## src/rtl/tm1638_key_reader_if.sv

```systemverilog
// Host/pad-side signal bundle of the TM1638 key reader.
interface tm1638_key_reader_if;
   logic       start;
   logic       dio_in;
   logic       stb;
   logic       sclk;
   logic       dio_out;
   logic       dio_oe;
   logic       busy;
   logic [7:0] keys;
   logic       keys_valid;

   modport master (
      output start,
      output dio_in,
      input  stb,
      input  sclk,
      input  dio_out,
      input  dio_oe,
      input  busy,
      input  keys,
      input  keys_valid
   );

   modport slave (
      input  start,
      input  dio_in,
      output stb,
      output sclk,
      output dio_out,
      output dio_oe,
      output busy,
      output keys,
      output keys_valid
   );
endinterface

```

## src/rtl/tm1638_key_reader.sv

```systemverilog
// Reads the four TM1638 key-scan bytes (command 0x42) and packs the 8 panel keys.
// All pin outputs are registered from the current state, so they trail the state by one cycle.
module tm1638_key_reader #(
   parameter int HALF     = 25,
   parameter int WAIT_CYC = 50
) (
   input  logic               clki,
   input  logic               rs,
   tm1638_key_reader_if.slave bus
);
   localparam int CNT_MAX = (HALF > WAIT_CYC) ? HALF : WAIT_CYC;
   localparam int CW      = (CNT_MAX > 1) ? $clog2(CNT_MAX) : 1;
   localparam logic [CW-1:0] HALF_LAST = CW'(HALF - 1);
   localparam logic [CW-1:0] WAIT_LAST = CW'(WAIT_CYC - 1);
   localparam logic [7:0]    CMD_READ  = 8'h42;

   typedef enum logic [2:0] {
      S_IDLE,
      S_SETUP,
      S_CMD,
      S_WAIT,
      S_READ,
      S_END,
      S_DONE
   } state_t;

   state_t        r_state;
   logic [CW-1:0] r_cnt;
   logic          r_phase;
   logic [4:0]    r_bit;
   logic [31:0]   r_shift;
   logic          r_sample;
   logic          r_stb;
   logic          r_sclk;
   logic          r_dio_out;
   logic          r_dio_oe;
   logic          r_busy;
   logic [7:0]    r_keys;
   logic          r_keys_valid;

   logic [7:0]    w_keys;
   logic          w_half_end;
   logic          w_is_cmd;

   assign w_half_end = (r_cnt == HALF_LAST);
   assign w_is_cmd   = (r_state == S_CMD);

   // Byte i of the scan lives in r_shift[8i+7:8i]; only bits 0 and 4 carry panel keys.
   for (genvar gi = 0; gi < 4; gi++) begin : g_pack
      assign w_keys[gi]     = r_shift[8*gi];
      assign w_keys[gi + 4] = r_shift[8*gi + 4];
   end

   always_ff @(posedge clki) begin
      if (rs) begin
         r_state      <= S_IDLE;
         r_cnt        <= '0;
         r_phase      <= 1'b0;
         r_bit        <= '0;
         r_shift      <= '0;
         r_sample     <= 1'b0;
         r_stb        <= 1'b1;
         r_sclk       <= 1'b1;
         r_dio_out    <= 1'b1;
         r_dio_oe     <= 1'b0;
         r_busy       <= 1'b0;
         r_keys       <= 8'h00;
         r_keys_valid <= 1'b0;
      end else begin
         r_keys_valid <= 1'b0;
         r_sample     <= 1'b0;
         // r_sample marks the last cycle of a visible sclk-high read phase
         if (r_sample) begin
            r_shift <= {bus.dio_in, r_shift[31:1]};
         end
         case (r_state)
            S_IDLE: begin
               r_stb     <= 1'b1;
               r_sclk    <= 1'b1;
               r_dio_out <= 1'b1;
               r_dio_oe  <= 1'b0;
               r_busy    <= 1'b0;
               if (bus.start) begin
                  r_state <= S_SETUP;
                  r_cnt   <= '0;
               end
            end
            S_SETUP: begin
               r_stb     <= 1'b0;
               r_sclk    <= 1'b1;
               r_dio_out <= CMD_READ[0];
               r_dio_oe  <= 1'b1;
               r_busy    <= 1'b1;
               if (w_half_end) begin
                  r_state <= S_CMD;
                  r_cnt   <= '0;
                  r_phase <= 1'b0;
                  r_bit   <= '0;
               end else begin
                  r_cnt <= r_cnt + 1'b1;
               end
            end
            S_CMD, S_READ: begin
               r_stb     <= 1'b0;
               r_sclk    <= r_phase;
               r_dio_oe  <= w_is_cmd;
               r_dio_out <= w_is_cmd ? CMD_READ[r_bit[2:0]] : 1'b1;
               r_busy    <= 1'b1;
               r_sample  <= !w_is_cmd && r_phase && w_half_end;
               if (w_half_end) begin
                  r_cnt   <= '0;
                  r_phase <= ~r_phase;
                  if (r_phase) begin
                     if (w_is_cmd && r_bit == 5'd7) begin
                        r_state <= S_WAIT;
                        r_bit   <= '0;
                     end else if (!w_is_cmd && r_bit == 5'd31) begin
                        r_state <= S_END;
                        r_bit   <= '0;
                     end else begin
                        r_bit <= r_bit + 5'd1;
                     end
                  end
               end else begin
                  r_cnt <= r_cnt + 1'b1;
               end
            end
            S_WAIT: begin
               r_stb     <= 1'b0;
               r_sclk    <= 1'b1;
               r_dio_out <= 1'b1;
               r_dio_oe  <= 1'b0;
               r_busy    <= 1'b1;
               if (r_cnt == WAIT_LAST) begin
                  r_state <= S_READ;
                  r_cnt   <= '0;
                  r_phase <= 1'b0;
                  r_bit   <= '0;
               end else begin
                  r_cnt <= r_cnt + 1'b1;
               end
            end
            S_END: begin
               r_stb     <= 1'b0;
               r_sclk    <= 1'b1;
               r_dio_out <= 1'b1;
               r_dio_oe  <= 1'b0;
               r_busy    <= 1'b1;
               if (w_half_end) begin
                  r_state <= S_DONE;
                  r_cnt   <= '0;
               end else begin
                  r_cnt <= r_cnt + 1'b1;
               end
            end
            S_DONE: begin
               r_stb        <= 1'b1;
               r_sclk       <= 1'b1;
               r_dio_out    <= 1'b1;
               r_dio_oe     <= 1'b0;
               r_busy       <= 1'b0;
               r_keys       <= w_keys;
               r_keys_valid <= 1'b1;
               r_state      <= S_IDLE;
            end
            default: begin
               r_state <= S_IDLE;
            end
         endcase
      end
   end

   assign bus.stb        = r_stb;
   assign bus.sclk       = r_sclk;
   assign bus.dio_out    = r_dio_out;
   assign bus.dio_oe     = r_dio_oe;
   assign bus.busy       = r_busy;
   assign bus.keys       = r_keys;
   assign bus.keys_valid = r_keys_valid;
endmodule

```

## src/flat_wrapper.sv

```systemverilog
// flat-port wrapper written by rule: the top's interface ports become plain ports
module tm1638_key_reader_flat 
#(
   parameter int HALF     = 25,
   parameter int WAIT_CYC = 50
)
  (clki, rs, bus_start, bus_dio_in, bus_stb, bus_sclk, bus_dio_out, bus_dio_oe, bus_busy, bus_keys, bus_keys_valid);
  tm1638_key_reader_if bus_i ();
  input  logic clki;
  input  logic rs;
  input wire logic [$bits(bus_i.start)-1:0] bus_start;
  input wire logic [$bits(bus_i.dio_in)-1:0] bus_dio_in;
  output wire logic [$bits(bus_i.stb)-1:0] bus_stb;
  output wire logic [$bits(bus_i.sclk)-1:0] bus_sclk;
  output wire logic [$bits(bus_i.dio_out)-1:0] bus_dio_out;
  output wire logic [$bits(bus_i.dio_oe)-1:0] bus_dio_oe;
  output wire logic [$bits(bus_i.busy)-1:0] bus_busy;
  output wire logic [$bits(bus_i.keys)-1:0] bus_keys;
  output wire logic [$bits(bus_i.keys_valid)-1:0] bus_keys_valid;
  assign bus_i.start = bus_start;
  assign bus_i.dio_in = bus_dio_in;
  assign bus_stb = bus_i.stb;
  assign bus_sclk = bus_i.sclk;
  assign bus_dio_out = bus_i.dio_out;
  assign bus_dio_oe = bus_i.dio_oe;
  assign bus_busy = bus_i.busy;
  assign bus_keys = bus_i.keys;
  assign bus_keys_valid = bus_i.keys_valid;
  tm1638_key_reader #(.HALF(HALF), .WAIT_CYC(WAIT_CYC)) u_core (.clki(clki), .rs(rs), .bus(bus_i));
endmodule
```

## config.mk

```make
export PLATFORM = asap7
export DESIGN_NAME = tm1638_key_reader_flat
export DESIGN_NICKNAME = d
export VERILOG_FILES = /design/src/rtl/tm1638_key_reader_if.sv /design/src/rtl/tm1638_key_reader.sv /design/src/flat_wrapper.sv
export SDC_FILE = /design/constraint.sdc
export NUM_CORES = 1
export LEC_CHECK = 0
export ABC_AREA = 1
export ABC_CLOCK_PERIOD_IN_PS = 220
export BUFFER_PORTS_ARGS = -buffer_cell BUFx2_ASAP7_75t_R
export CAP_MARGIN = 10
export CORE_MARGIN = 2
export CORE_UTILIZATION = 45
export CORNER = BC
export CTS_CLUSTER_SIZE = 30
export DETAILED_ROUTE_END_ITERATION = 10
export GPL_TIMING_DRIVEN = 1
export MAX_ROUTING_LAYER = M5
export PLACE_DENSITY_LB_ADDON = 0.2
export SLEW_MARGIN = 20
export SYNTH_ARGS = -nofsm -noshare
export SYNTH_HDL_FRONTEND = slang
export SYNTH_SLANG_ARGS = --single-unit
```

## constraint.sdc

```tcl
# times in ps, capacitances in fF
create_clock -name clki -period 220 [get_ports clki]
set_input_delay 11 -clock clki [delete_from_list [all_inputs] [get_ports clki]]
set_output_delay 11 -clock clki [all_outputs]
set_load 5 [all_outputs]
```

* Word-level counts from Yosys, hierarchy flattened
Memory sizes are Yosys's and may differ from the RTL's. A register that Yosys moved wholly into a read port is not among the register bits.
Index checks and enable logic that the tools add are counted.
** Cells by class
- Muxes and demuxes :: 34
- Bitwise gates (word level) :: 2
- Equality and inequality tests :: 17
- Order comparisons :: 1
- Reduce and logical (&&, ||, !) cells :: 22
- $add $sub $neg :: 2
** Operator list (number)
- $mux W3 :: 10
- $mux W5 :: 6
- $mux W6 :: 3
- $pmux W6 S3 :: 1
- $pmux W3 S5 :: 1
- $pmux W5 S3 :: 1
- $ne A2 B1 Y1 const B :: 5
- $reduce_or A5 Y1 :: 2
- $eq A3 B3 Y1 const B :: 3
- $pmux W1 S3 :: 3
- $reduce_bool A3 Y1 :: 3
- $reduce_or A4 Y1 :: 2
- $reduce_and A7 Y1 :: 1
- $add A6 B1 Y6 const B :: 1
- $eq A3 B2 Y1 const B :: 2
- $eq A6 B5 Y1 const B :: 1
- $eq A6 B6 Y1 const B :: 1
- $mux W1 :: 6
- $pmux W1 S2 :: 3
- $reduce_or A2 Y1 :: 3
- $add A5 B1 Y5 const B :: 1
- $eq A5 B3 Y1 const B :: 1
- $eq A5 B5 Y1 const B :: 1
- $reduce_and A5 Y1 :: 1
- other kinds (11) :: 16
** Storage, ports and cells
- Bits of input ports :: 4
- Logic and storage cells :: 92
- ROM bits :: 8
- Output and inout bits :: 14
- Memories :: 1
- Bits in registers :: 62
** Memory list
- (name not given) :: depth 8, bits a word 1, read ports 1, clocked after Yosys merged registers in 1, write ports 0, RTL line tm1638_key_reader.sv:107 : r_dio_out <= w_is_cmd ? CMD_READ[r_bit[2:0]] : 1'b1;

* Longest topological paths before layout
Gate-level depths: netlist of the first run.
- Depth in word-level cells :: 10
- Gate-level depth with buffers :: 10
- Mapped depth without buffers :: 9

* Worst setup path before layout of the first run
No wires, ideal clock.
- Path type :: reg-to-reg
- From :: reg u_core.r_state[0]
- To :: reg u_core.r_bit[0]
- Period minus slack after synthesis :: 188.7 ps
- Cell stages (with the launch flop) :: 11
- Library setup time :: 15.4 ps
- Data arrival time :: 173.2 ps
- Setup slack :: 31.3 ps
- Required time :: 204.6 ps
- Path buffers :: 1
- Cell sequence :: DFFHQNx1 > BUFx12f > AOI21x1 > INVx1 > NAND2x2 > INVx2 > NAND2x1 > INVx1 > NOR2x2 > NOR2x1 > NOR2x1
** Between the ends
- Longest elaborated chain between the ends :: 8
- Elaborated cells between the ends (all ways) :: 19
- Classes of those cells :: 8 x eq/ne; 5 x mux; 6 x reduce/logical
** Ends and longest elaborated chain
- start, declared :: RTL line tm1638_key_reader.sv:27 : state_t r_state;
- start signal, assigned :: RTL line tm1638_key_reader.sv:56 : r_state <= S_IDLE;
- start signal, assigned :: RTL line tm1638_key_reader.sv:84 : r_state <= S_SETUP;
- start signal, assigned :: RTL line tm1638_key_reader.sv:95 : r_state <= S_CMD;
- $eq A3 B2 Y1 :: RTL line tm1638_key_reader.sv:46, tm1638_key_reader.sv:76
- $logic_not A1 Y1 :: RTL line tm1638_key_reader.sv:117 : end else if (!w_is_cmd && r_bit == 5'd31) begin
- $logic_and A1 B1 Y1 :: RTL line tm1638_key_reader.sv:117
- $mux W5 :: RTL line tm1638_key_reader.sv:117
- $mux W5 :: RTL line tm1638_key_reader.sv:114 : if (w_is_cmd && r_bit == 5'd7) begin
- $mux W5 :: RTL line tm1638_key_reader.sv:113 : if (r_phase) begin
- $mux W5 :: RTL line tm1638_key_reader.sv:110 : if (w_half_end) begin
- $pmux W5 S3 :: RTL line tm1638_key_reader.sv:76 : case (r_state)
- end signal, assigned :: RTL line tm1638_key_reader.sv:121 : r_bit <= r_bit + 5'd1;
- end, declared :: RTL line tm1638_key_reader.sv:30 : logic [4:0] r_bit;
Parallel ways exist; a longest one is shown, timed or not. The select of a mux whose other input is x is not followed.
A chain may end at the register's enable or synchronous reset.

* Worst setup path after layout of the first run
- From :: reg u_core.r_state[1]
- To :: reg u_core.r_bit[3]
Same word-level chain as after synthesis.

==> summary.md, run 1 <==
| Metric | Value |
|---|---|
| Status | finished, final reports clean |
| Horiz. Die Dim | 14.1 um |
| Cells along the critical path | INVx4 -> NOR2x2 -> NAND2x2 -> OAI21x1 -> INVx2 -> NAND2x1 -> NAND3x1 -> NAND2x1 -> AOI21x1 |
| Max Clk Rate | 4830 MHz |
| Seq pwr share | about two fifths |
| Initial Util | 47.4% |
| Register area share after synthesis | between 30 and 40% |
| Critical Path Sink Type | flop |
| Clock sink count | 63 |
| Dpl cells | ~460 |
| Yosys cell types | 26 |
| Syn nets | 380 |
| Synth Area per Inst | 0.123 sq um |
| VDD IR max | between 8 and 9 mV |
| Core Area | 97.6 sq um |
| Clock root cell | BUFx2 |
| Number of max-cap violations | 0 |
| Drt wl/cell | between 1 and 1.5 um |
| Setup Skew | 3.75 ps |
| Main area contributors after synthesis | DFFHQNx1 40%, NAND2x1 12%, OA211x2 10% |
| Final period util | 94.1% |
| Tmin final | 207 ps |
| WP data required | between 200 and 300 ps |
| Ys Warns | 1 |
| Detailed placement HPWL | 491 um |
| Post-Syn Area | 46.3 sq um |
| DR vias | approximately 2800 |
| Proportion of layout cells with a drive suffix above 1 | 30.6% |
| FF+latch count, synth | 63 |
| Grt ovf | 0 |
| Post_cts resized | 0 |
| Sw frac | 39.8% |
| Filler cells | 528 |
| IO buf count | 17 |
| Clk pin slew, worst setup/hold paths | roughly 25 ps |
| Final wirelength | between 600 and 700 um |
| Initial DRC count | 84 |
| Fin Setup TNS | 0 ps |
| Leak | 32.0 nW |
| ANT nets after route | 0 |
| Worst-path maximum fanout | 6 |
| Global-route wire length before repair | 1190 um |
| Gate power share | 39.3% |
| Clock Latency Late Sink | 46 ps |
| Area delta synth->final | 9.67% |
| Post-synth ARST share | 0% |
| Final Hold Viols | 0 |
| Pre-antenna DRT Iters | 3 |
| TritonCTS buffer count | 9 |
| Total track usage | 5.91% |
| Synth top area share | 39.7% |
| H-tree lvl count | 3 |
| N_diodes | 0 |
| P_sw | approximately 0.00054 W |
| Worst r2r src | u_core.r_state[1] |
| Via-per-instance ratio | 5.87 |
| Area leader, netlist | DFFHQNx1 |
| Final setup vio count | 0 |
| TritonCTS clock tree | done |
| Setup crit start kind | flop |
| Clock Power Share | 22.2% |
| CP max stage delay | around 60 ps |
| Main flop type after synthesis | DFFHQNx1 |
| Worst path bufs/invs | 2 |
| Data arrival time of the worst path | 240 ps |
| # IOs | 18 |
| Non-filler instance count after layout | 477 |
| Worst-margin pin slew | approximately 90 ps |
| Top cell family by delay on the critical path | simple AND/OR/NAND/NOR gates |
| Clock tree buffer depth | 2 |
| Die footprint | roughly 200 sq um |
| Vias in the first global route | roughly 2700 |
| Final net count | between 400 and 500 |
| Post-Synthesis Cells | 376 |
| Overall power | about 0.0014 W |
| Setup crit start | u_core.r_state[1] |
| Rel. slew slack | 71.9% |
| Worst Hold Launch | bus_dio_in |
| Final core occ | 52.0% |
| Setup CP Type | flop to flop |
| RSZ-0062 raised after global routing | no |
| Rows | 36 |
| Int Pwr | 0.000814 W |
| Final hold slack | 8.28 ps |
| RePlAce Congestion | between 0.5 and 0.6 |
| Largest net degree at the start of global routing | 65 |
| Die height | between 10 and 15 um |
| Most common cell on crit path | NAND2x1 |
| PD cells | 26600 mW/mm^2 |
| Worst min-delay path class | input pin to flop |
| Max Slew Vio Count | 0 |
| DRC | 0 |
| Crit-path slowest cell | DFFHQNx1 |
-- area by class of cell --
type,instances,area [sq um],area share [%]
Timing Repair Buffer,30,2.42,4.77
Tap cell,72,2.10,4.14
Clock buffer,12,1.20,2.35
Multi-Input combinational cell,219,22.7,44.8
Inverter,77,3.60,7.09
Sequential cell,63,18.4,36.2
Clock inverter,4,0.321,0.632
-- metrics by stage --
| step | cell area, sq um | worst slack (ps) |
|---|---|---|
| after floorplan | 46.3 | 31.3 |
| after global placement | 48.9 | 19.4 |
| after detailed placement | 48.9 | 16.7 |
| after CTS | 50.8 | 13.6 |
| after global routing | 50.8 | 3.82 |
| final | 50.8 | 13.1 |
-- power groups by stage --
stage               registers, W  logic [W]  clock network [W]
global route            0.000523   0.000557           0.000321
CTS                     0.000521   0.000534           0.000305
global placement        0.000539   0.000531                  0
floorplan               0.000533   0.000482                  0
detailed placement      0.000539   0.000531                  0
finish                  0.000521   0.000531           0.000299
-- metal layers --
layer  wire length [um]  GRT usage (%)  vias up
M1                    -              -     1234
M2                  309           10.3     1468
M3                  328           8.59       81
M4                   35           1.36       18
M5                   24           1.92        0
M6                    0              -        0
M7                    0              -        -
-- flip-flops by register name, summed over array words and instances (netlist names), named ones only --
name / cells
u_core.bus.busy: 1
u_core.bus.dio_oe: 1
u_core.bus.dio_out: 1
u_core.bus.keys: 8
u_core.bus.keys_valid: 1
u_core.bus.sclk: 1
u_core.bus.stb: 1
u_core.r_bit: 5
u_core.r_cnt: 6
u_core.r_phase: 1
u_core.r_sample: 1
u_core.r_shift: 32
u_core.r_state: 3
-- cells in the mapped netlist, drive strengths merged (6+ instances only) --
cell / instances
BUF: 17
AND2: 10
DFFHQN: 63
AO21: 11
AOI21: 15
OA211: 41
OAI21: 13
INV: 77
NOR2: 35
OA21: 7
NAND3: 6
NAND2: 70
-- cell usage in the layout, fill, tap and decap left out, drive strengths merged --
| cell | instances |
|---|---|
| AND4 | 1 |
| AOI211 | 3 |
| NAND2 | 70 |
| AOI21 | 15 |
| NAND3 | 6 |
| NOR2 | 35 |
| AND3 | 3 |
| BUF | 42 |
| XOR2 | 2 |
| OA211 | 41 |
| DFFHQN | 63 |
| AO21 | 11 |
| OAI21 | 13 |
| NOR3 | 1 |
| AO221 | 1 |
| INV | 81 |
| OA21 | 7 |
| AND2 | 10 |
-- worst min-delay path, cell delays in order --
cell	delay, ps
BUFx2	10
BUFx2	12
BUFx2	12
OA211x2	21
-- cells by family (layout without fill, tap and decap cells) --
family / Yosys count / count (layout) / synth area share [%]
simple gates: 126 / 126 / 26.0
buf+inv: 94 / 123 / 11.2
compound gates: 91 / 91 / 22.5
flops: 63 / 63 / 39.7
xor+xnor: 2 / 2 / 0.693
-- path summary, 6_finish.rpt --
path	to	slack, ps	depth (start not counted)
worst max-delay path	u_core.r_bit[3]	13	9
worst min-delay path	u_core.r_shift[31]	8	4
worst min register to register	u_core.bus.busy	38	1
worst max register to register	u_core.r_bit[3]	13	9
-- timing repair --
| item | 4_1_cts | 5_1_grt |
|---|---|---|
| hold buffers | 5 | 0 |
| setup buffers | 0 | 0 |
| hold endpoints to repair | 10 | 0 |
| setup endpoints to repair | 0 | 0 |
No activity file was read; power rests on OpenSTA's default activity.
==> run 2: changes to the inputs <==
--- a/config.mk
+++ b/config.mk
@@ -16,7 +16,8 @@
 export DETAILED_ROUTE_END_ITERATION = 10
 export GPL_TIMING_DRIVEN = 1
 export MAX_ROUTING_LAYER = M5
-export PLACE_DENSITY_LB_ADDON = 0.2
+export PLACE_DENSITY = 0.69
+export SETUP_SLACK_MARGIN = 30.0
 export SLEW_MARGIN = 20
 export SYNTH_ARGS = -nofsm -noshare
 export SYNTH_HDL_FRONTEND = slang
==> run 2 against run 1 <==
  * Combinational power grew 19%
  * Clock skew decreased by 0.79 ps
  * Critical path depth is the same
  * Global-route usage rose by 0.13 points
  * Setup slack better by 12 ps
  * Largest cell class unchanged
==> summary.md, run 2 (synthesis results as in run 1) <==
| Metric | Value |
|---|---|
| RSZ-0062 raised after global routing | yes (was no) |
| RePlAce Congestion | 0.581 (was 0.540) |
| Horiz. Die Dim | 14.1 um (unchanged) |
| # IOs | 18 (unchanged) |
| N_diodes | 0 (unchanged) |
| Die footprint | 200 sq um (unchanged) |
| Critical Path Sink Type | flop (unchanged) |
| TritonCTS buffer count | 9 (unchanged) |
| Most frequent cells in the layout | 68 x INVx1, 65 x NAND2x1, 60 x DFFHQNx1, 41 x OA211x2, 31 x BUFx2 (was 69 x INVx1, 66 x NAND2x1, 62 x DFFHQNx1, 41 x OA211x2, 32 x BUFx2) |
| Detailed placement HPWL | 486 um (was 491 um) |
| Fin area | 53.0 sq um (was 50.8 sq um) |
| Global-route wire length before repair | 1220 um (was 1190 um) |
| Tmin final | 195 ps (was 207 ps) |
| Proportion of layout cells with a drive suffix above 1 | 35.5% (was 30.6%) |
| Leak | 34.9 nW (was 32.0 nW) |
| Placed inst area | 48.9 sq um (about the same) |
| Die height | 14.1 um (unchanged) |
| Clock tree buffer depth | 2 (unchanged) |
| VDD IR max | 8.02 mV (was 8.45 mV) |
| H-tree lvl count | 3 (unchanged) |
| Vias in the first global route | 2764 (was 2702) |
| Max Clk Rate | 5140 MHz (was 4830 MHz) |
| Final setup vio count | 0 (unchanged) |
| Rel. slew slack | 80.3% (was 71.9%) |
| Clock sink count | 63 (unchanged) |
| Final period util | 88.4% (was 94.1%) |
| Largest net degree at the start of global routing | 41 (was 65) |
| M3 wire length | 341 um (was 328 um) |
| Setup CP Type | flop to flop (unchanged) |
| Hold-critical path depth | 4 (unchanged) |
| Top reg by flops | u_core.r_shift (unchanged) |
| Final wirelength | 712 um (was 697 um) |
| Total track usage | 6.04% (was 5.91%) |
| Crit-path slowest cell | DFFHQNx2 (was DFFHQNx1) |
| Setup crit start kind | flop (unchanged) |
| Overall power | 0.00145 W (was 0.00135 W) |
| CP max stage delay | 58 ps (was 60 ps) |
| WP data required | 254 ps (was 253 ps) |
| Worst reg2reg endpoint | u_core.r_bit[2] (was u_core.r_bit[3]) |
| WL M4 | 50 um (was 35 um) |
| Cells along the critical path | INVx4 -> NOR2x2 -> NAND2x2 -> OAI21x1 -> NAND2x2 -> OAI21x1 -> NOR2x2 -> NAND2x1 -> AOI21x1 (was INVx4 -> NOR2x2 -> NAND2x2 -> OAI21x1 -> INVx2 -> NAND2x1 -> NAND3x1 -> NAND2x1 -> AOI21x1) |
| Final hold slack | 6.98 ps (was 8.28 ps) |
| TritonCTS clock tree | done (unchanged) |
| DRC | 0 (unchanged) |
| Clk pin slew, worst setup/hold paths | 23 ps (was 25 ps) |
| Final core occ | 54.3% (was 52.0%) |
| Status | finished, final reports clean (unchanged) |
| ANT nets after route | 0 (unchanged) |
| Final Hold Viols | 0 (unchanged) |
| Worst r2r src | u_core.r_state[1] (unchanged) |
| Commonest non-fill, non-tap cell in the layout | INVx1 (unchanged) |
| Max Slew Vio Count | 0 (unchanged) |
| IO buf count | 17 (unchanged) |
| Grt ovf | 0 (unchanged) |
| Drt wl/cell | 1.44 um (was 1.46 um) |
| Top cell family by delay on the critical path | simple AND/OR/NAND/NOR gates (unchanged) |
| Pre-antenna DRT Iters | 4 (was 3) |
| Max FFs per register | 32 (unchanged) |
| Number of max-cap violations | 0 (unchanged) |
| R2R cell count | 9 (unchanged) |
| Fin Setup TNS | 0 ps (unchanged) |
| Worst Hold Launch | rs (was bus_dio_in) |
| Final net count | 422 (was 404) |
| End of the worst hold path | u_core.r_state[0] (was u_core.r_shift[31]) |
| PD cells | 27400 mW/mm^2 (was 26600 mW/mm^2) |
| DR vias | 2953 (was 2801) |
| Clock Latency Late Sink | 45 ps (was 46 ps) |
| Worst-path maximum fanout | 7 (was 6) |
| Worst path bufs/invs | 1 (was 2) |
| Clock root cell | BUFx2 (unchanged) |
| Core Area | 97.6 sq um (unchanged) |
| Area delta synth->final | 14.6% (was 9.67%) |
| Via-per-instance ratio | 5.98 (was 5.87) |
| Rows | 36 (unchanged) |
| Routed length on M2 | 300 um (was 309 um) |
| Worst-margin pin slew | 63.1 ps (was 89.8 ps) |
| Setup Skew | 2.96 ps (was 3.75 ps) |
| Data arrival time of the worst path | 229 ps (was 240 ps) |
| FF-to-FF setup slack | 25 ps (was 13 ps) |
| Initial Util | 47.4% (unchanged) |
| Worst min-delay path class | input pin to flop (unchanged) |
| Initial DRC count | 58 (was 84) |
==> run 2: cell count changes in the layout (fill, tap and decap cells not counted), sizes merged <==
| cell | previous run | this run |
|---|---|---|
| BUF | 42 | 61 |
| INV | 81 | 79 |
==> run 2: report_power, final <==
group          switching [W]  total, W  internal (W)
combinational       0.000368  0.000630      0.000262
clock               0.000158  0.000300      0.000141
sequential         0.0000323  0.000524      0.000492
==> run 2: per-stage QoR <==
| step | std cells | worst slack [ps] |
|---|---|---|
| after CTS | 484 | 26.2 |
| final | 494 | 25.5 |
| after detailed placement | 455 | 14.3 |
| after global placement | 455 | 16.0 |
| after floorplan | 376 | 31.3 |
| after global routing | 494 | 19.4 |
==> run 2: worst reg2reg max path, stage delays in order (launching register included) <==
cell and delay (ps):
DFFHQNx2 58, INVx4 14, NOR2x2 11, NAND2x2 11
OAI21x1 18, NAND2x2 16, OAI21x1 15, NOR2x2 20
NAND2x1 12, AOI21x1 9
==> run 2: how the worst max path moves through the flow <==
stage                                 start               to  slack [ps]  depth (start not counted)
after CTS                 u_core.r_state[1]  u_core.r_bit[2]          26                          9
after floorplan           u_core.r_state[0]  u_core.r_bit[0]          31                         10
final                     u_core.r_state[1]  u_core.r_bit[2]          25                          9
after global placement    u_core.r_state[1]  u_core.r_bit[0]          16                          9
after detailed placement  u_core.r_state[1]  u_core.r_bit[0]          14                          9
after global routing      u_core.r_state[1]  u_core.r_bit[2]          19                          9
==> run 2: layer usage <==
metal  GRT usage, %  share of wire (%)  vias up
M7                -                  0        -
M6                -                  0        0
M5             1.45                2.5        0
M4             2.09                7.0       16
M3             8.84                 48       98
M2             10.3                 42     1571
M1                -                  -     1268
==> run 2: final cells by class <==
class	instances	area [sq um]
Fill cell	495	44.6
Multi-Input combinational cell	219	23.1
Sequential cell	63	18.4
Timing Repair Buffer	48	4.26
Inverter	77	3.63
Tap cell	72	2.10
Clock buffer	13	1.36
Clock inverter	2	0.146
==> run 2: repair_timing <==
item | in CTS | in global routing
setup buffers | 11 | 10
setup endpoints to repair | 15 | 14
pin swaps | 17 | 19
hold endpoints to repair | 9 | 0
hold buffers | 3 | 0
gates resized for setup | 5 | 9
==> run 3: changes to the inputs <==
--- a/config.mk
+++ b/config.mk
@@ -9,7 +9,7 @@
 export ABC_CLOCK_PERIOD_IN_PS = 220
 export BUFFER_PORTS_ARGS = -buffer_cell BUFx2_ASAP7_75t_R
 export CAP_MARGIN = 10
-export CORE_MARGIN = 2
+export CORE_MARGIN = 1.5
 export CORE_UTILIZATION = 45
 export CORNER = BC
 export CTS_CLUSTER_SIZE = 30
==> run 3 against run 2 <==
  * Non-clock buffer count rose by 3
  * Sequential power barely moved
  * First-iteration DRC count fell by 8.6%
  * Worst hold slack got worse by 1.0 ps
  * Maximum frequency rose by 0.29%
  * Count of clock-buffer cells in the layout fell by 1
  * Via count rose by 3.6%
  * Global-route usage rose by 1.2 points
  * Sequential share of layout area fell by 0.34 points
  * Critical endpoint unchanged
  * Highest routed layer unchanged
==> summary.md, run 3 (synthesis results as in run 1) <==
| Metric | Value |
|---|---|
| Worst-margin pin slew | 79.2 ps (was 63.1 ps) |
| FF/Latch Area | 18.4 sq um (unchanged) |
| Area delta synth->final | 15.7% (was 14.6%) |
| N_diodes | 0 (unchanged) |
| WL M4 | 39 um (was 50 um) |
| Detailed placement HPWL | 498 um (was 486 um) |
| Global-route wire length before repair | 1300 um (was 1220 um) |
| Critical Path Sink Type | flop (unchanged) |
| Number of max-cap violations | 0 (unchanged) |
| VDD IR max | 8.40 mV (was 8.02 mV) |
| Fin Setup TNS | 0 ps (unchanged) |
| Final wirelength | 762 um (was 712 um) |
| Drt wl/cell | 1.52 um (was 1.44 um) |
| Setup crit start kind | flop (unchanged) |
| Initial Util | 45.9% (was 47.4%) |
| End of the worst hold path | u_core.bus.sclk (was u_core.r_state[0]) |
| Largest net degree at the start of global routing | 41 (unchanged) |
| Die height | 13.1 um (was 14.1 um) |
| WP data required | 254 ps (about the same) |
| Clock root cell | BUFx2 (unchanged) |
| Overall power | 0.00154 W (was 0.00145 W) |
| Rel. slew slack | 75.2% (was 80.3%) |
| Grt ovf | 0 (unchanged) |
| Final core occ | 53.1% (was 54.3%) |
| Status | finished, final reports clean (unchanged) |
| Hold-critical path depth | 4 (unchanged) |
| Final net count | 425 (was 422) |
| TritonCTS clock tree | done (unchanged) |
| DRC | 0 (unchanged) |
| IO buf count | 17 (unchanged) |
| Proportion of layout cells with a drive suffix above 1 | 35.9% (was 35.5%) |
| DR vias | 3060 (was 2953) |
| Die footprint | 173 sq um (was 200 sq um) |
| Commonest non-fill, non-tap cell in the layout | INVx1 (unchanged) |
| M3 wire length | 383 um (was 341 um) |
| RePlAce Congestion | 0.529 (was 0.581) |
| Tmin final | 194 ps (was 195 ps) |
| Rows | 37 (was 36) |
| PD cells | 28700 mW/mm^2 (was 27400 mW/mm^2) |
| # IOs | 18 (unchanged) |
| Pre-antenna DRT Iters | 6 (was 4) |
| H-tree lvl count | 3 (unchanged) |
| FF-to-FF setup slack | 26 ps (was 25 ps) |
| RSZ-0062 raised after global routing | yes (unchanged) |
| Worst-path maximum fanout | 7 (unchanged) |
| Clock sink count | 63 (unchanged) |
| Leak | 35.3 nW (was 34.9 nW) |
| Initial DRC count | 53 (was 58) |
| Final setup vio count | 0 (unchanged) |
| Worst min-delay path class | input pin to flop (unchanged) |
| Max Slew Vio Count | 0 (unchanged) |
| Data arrival time of the worst path | 228 ps (was 229 ps) |
| ANT nets after route | 0 (unchanged) |
| Setup Skew | 4.77 ps (was 2.96 ps) |
| Via-per-instance ratio | 6.12 (was 5.98) |
| R2R cell count | 10 (was 9) |
| Most frequent cells in the layout | 67 x INVx1, 64 x NAND2x1, 60 x DFFHQNx1, 41 x OA211x2, 31 x BUFx2 (was 68 x INVx1, 65 x NAND2x1, 60 x DFFHQNx1, 41 x OA211x2, 31 x BUFx2) |
| Core Area | 101 sq um (was 97.6 sq um) |
| TritonCTS buffer count | 9 (unchanged) |
| Worst r2r src | u_core.r_state[0] (was u_core.r_state[1]) |
| Horiz. Die Dim | 13.1 um (was 14.1 um) |
| Final period util | 88.2% (was 88.4%) |
| Max Clk Rate | 5160 MHz (was 5140 MHz) |
| Filler cells | 521 (was 495) |
| Clock Latency Late Sink | 47 ps (was 45 ps) |
| Top reg by flops | u_core.r_shift (unchanged) |
| Total track usage | 7.20% (was 6.04%) |
| Final Hold Viols | 0 (unchanged) |
| Routed length on M2 | 325 um (was 300 um) |
| Clk pin slew, worst setup/hold paths | 28 ps (was 23 ps) |
| Clock tree buffer depth | 2 (unchanged) |
| Max FFs per register | 32 (unchanged) |
| Vias in the first global route | 2857 (was 2764) |
| Worst Hold Launch | rs (unchanged) |
| Multi-input logic area | 23.1 sq um (about the same) |
| Worst reg2reg endpoint | u_core.r_bit[2] (unchanged) |
| Setup CP Type | flop to flop (unchanged) |
run 3: cell count changes in the layout (fill, tap and decap cells not counted), sizes merged:
cell | before | now
BUF | 61 | 63
INV | 79 | 81
run 3: power breakdown:
group,internal [W],switching (W),leakage [nW]
logic,0.000259,0.000372,23.2
registers,0.000492,0.0000335,10.4
clock network,0.000199,0.000180,1.67
total,0.000951,0.000585,35.3
run 3: through the flow:
| step | instances | instance area [sq um] | worst slack, ps | hold slack (ps) |
|---|---|---|---|---|
| after floorplan | 376 | 46.3 | 31.3 | 17.0 |
| after CTS | 495 | 53.0 | 28.6 | 4.64 |
| after global routing | 500 | 53.6 | 19.5 | 4.50 |
| final | 500 | 53.6 | 26.0 | 5.94 |
| after detailed placement | 458 | 48.9 | 13.2 | 33.4 |
| after global placement | 458 | 48.9 | 16.7 | 33.4 |
run 3: worst max-delay path, cell delays in order (launching register included):
cell and delay [ps]:
DFFHQNx1 42, BUFx6f 19, INVx8 5, OAI21x1 18, INVx2 8, OAI21x1 18
BUFx3 18, OAI21x1 11, NOR2x2 19, NAND2x1 11, AOI21x1 8
run 3: final cells by class:
| type | instances | share of cell area (%) |
|---|---|---|
| inverter | 77 | 6.83 |
| clock buffer | 12 | 3.08 |
| clock inverter | 4 | 0.681 |
| timing repair buffer | 51 | 7.95 |
| sequential | 63 | 34.4 |
| multi-input combinational | 219 | 43.0 |
| tap | 74 | 4.03 |
run 3: worst max-delay path by stage:
stage                                  from              end  slack (ps)  cells past startpoint
after floorplan           u_core.r_state[0]  u_core.r_bit[0]          31                     10
after global placement    u_core.r_state[2]  u_core.r_bit[0]          17                      9
after detailed placement  u_core.r_state[2]  u_core.r_bit[0]          13                      9
final                     u_core.r_state[0]  u_core.r_bit[2]          26                     10
after CTS                 u_core.r_state[0]  u_core.r_bit[3]          29                     10
after global routing      u_core.r_state[0]  u_core.r_bit[1]          19                     10
run 3: repair_timing:
item,in CTS,in global routing
pin swaps,17,19
gates cloned,0,0
setup buffers,16,5
resized for setup,8,2
hold buffers,5,0
endpoints found under the hold margin,11,0
setup endpoints to repair,14,14
run 3: metal layers:
layer / track usage [%] / vias to the layer above / part of all wire [%]
M7: - / - / 0
M3: 10.8 / 90 / 50
M6: - / 0 / 0
M4: 1.46 / 21 / 5.1
M5: 1.57 / 0 / 1.8
M2: 13.1 / 1674 / 43
M1: - / 1275 / -
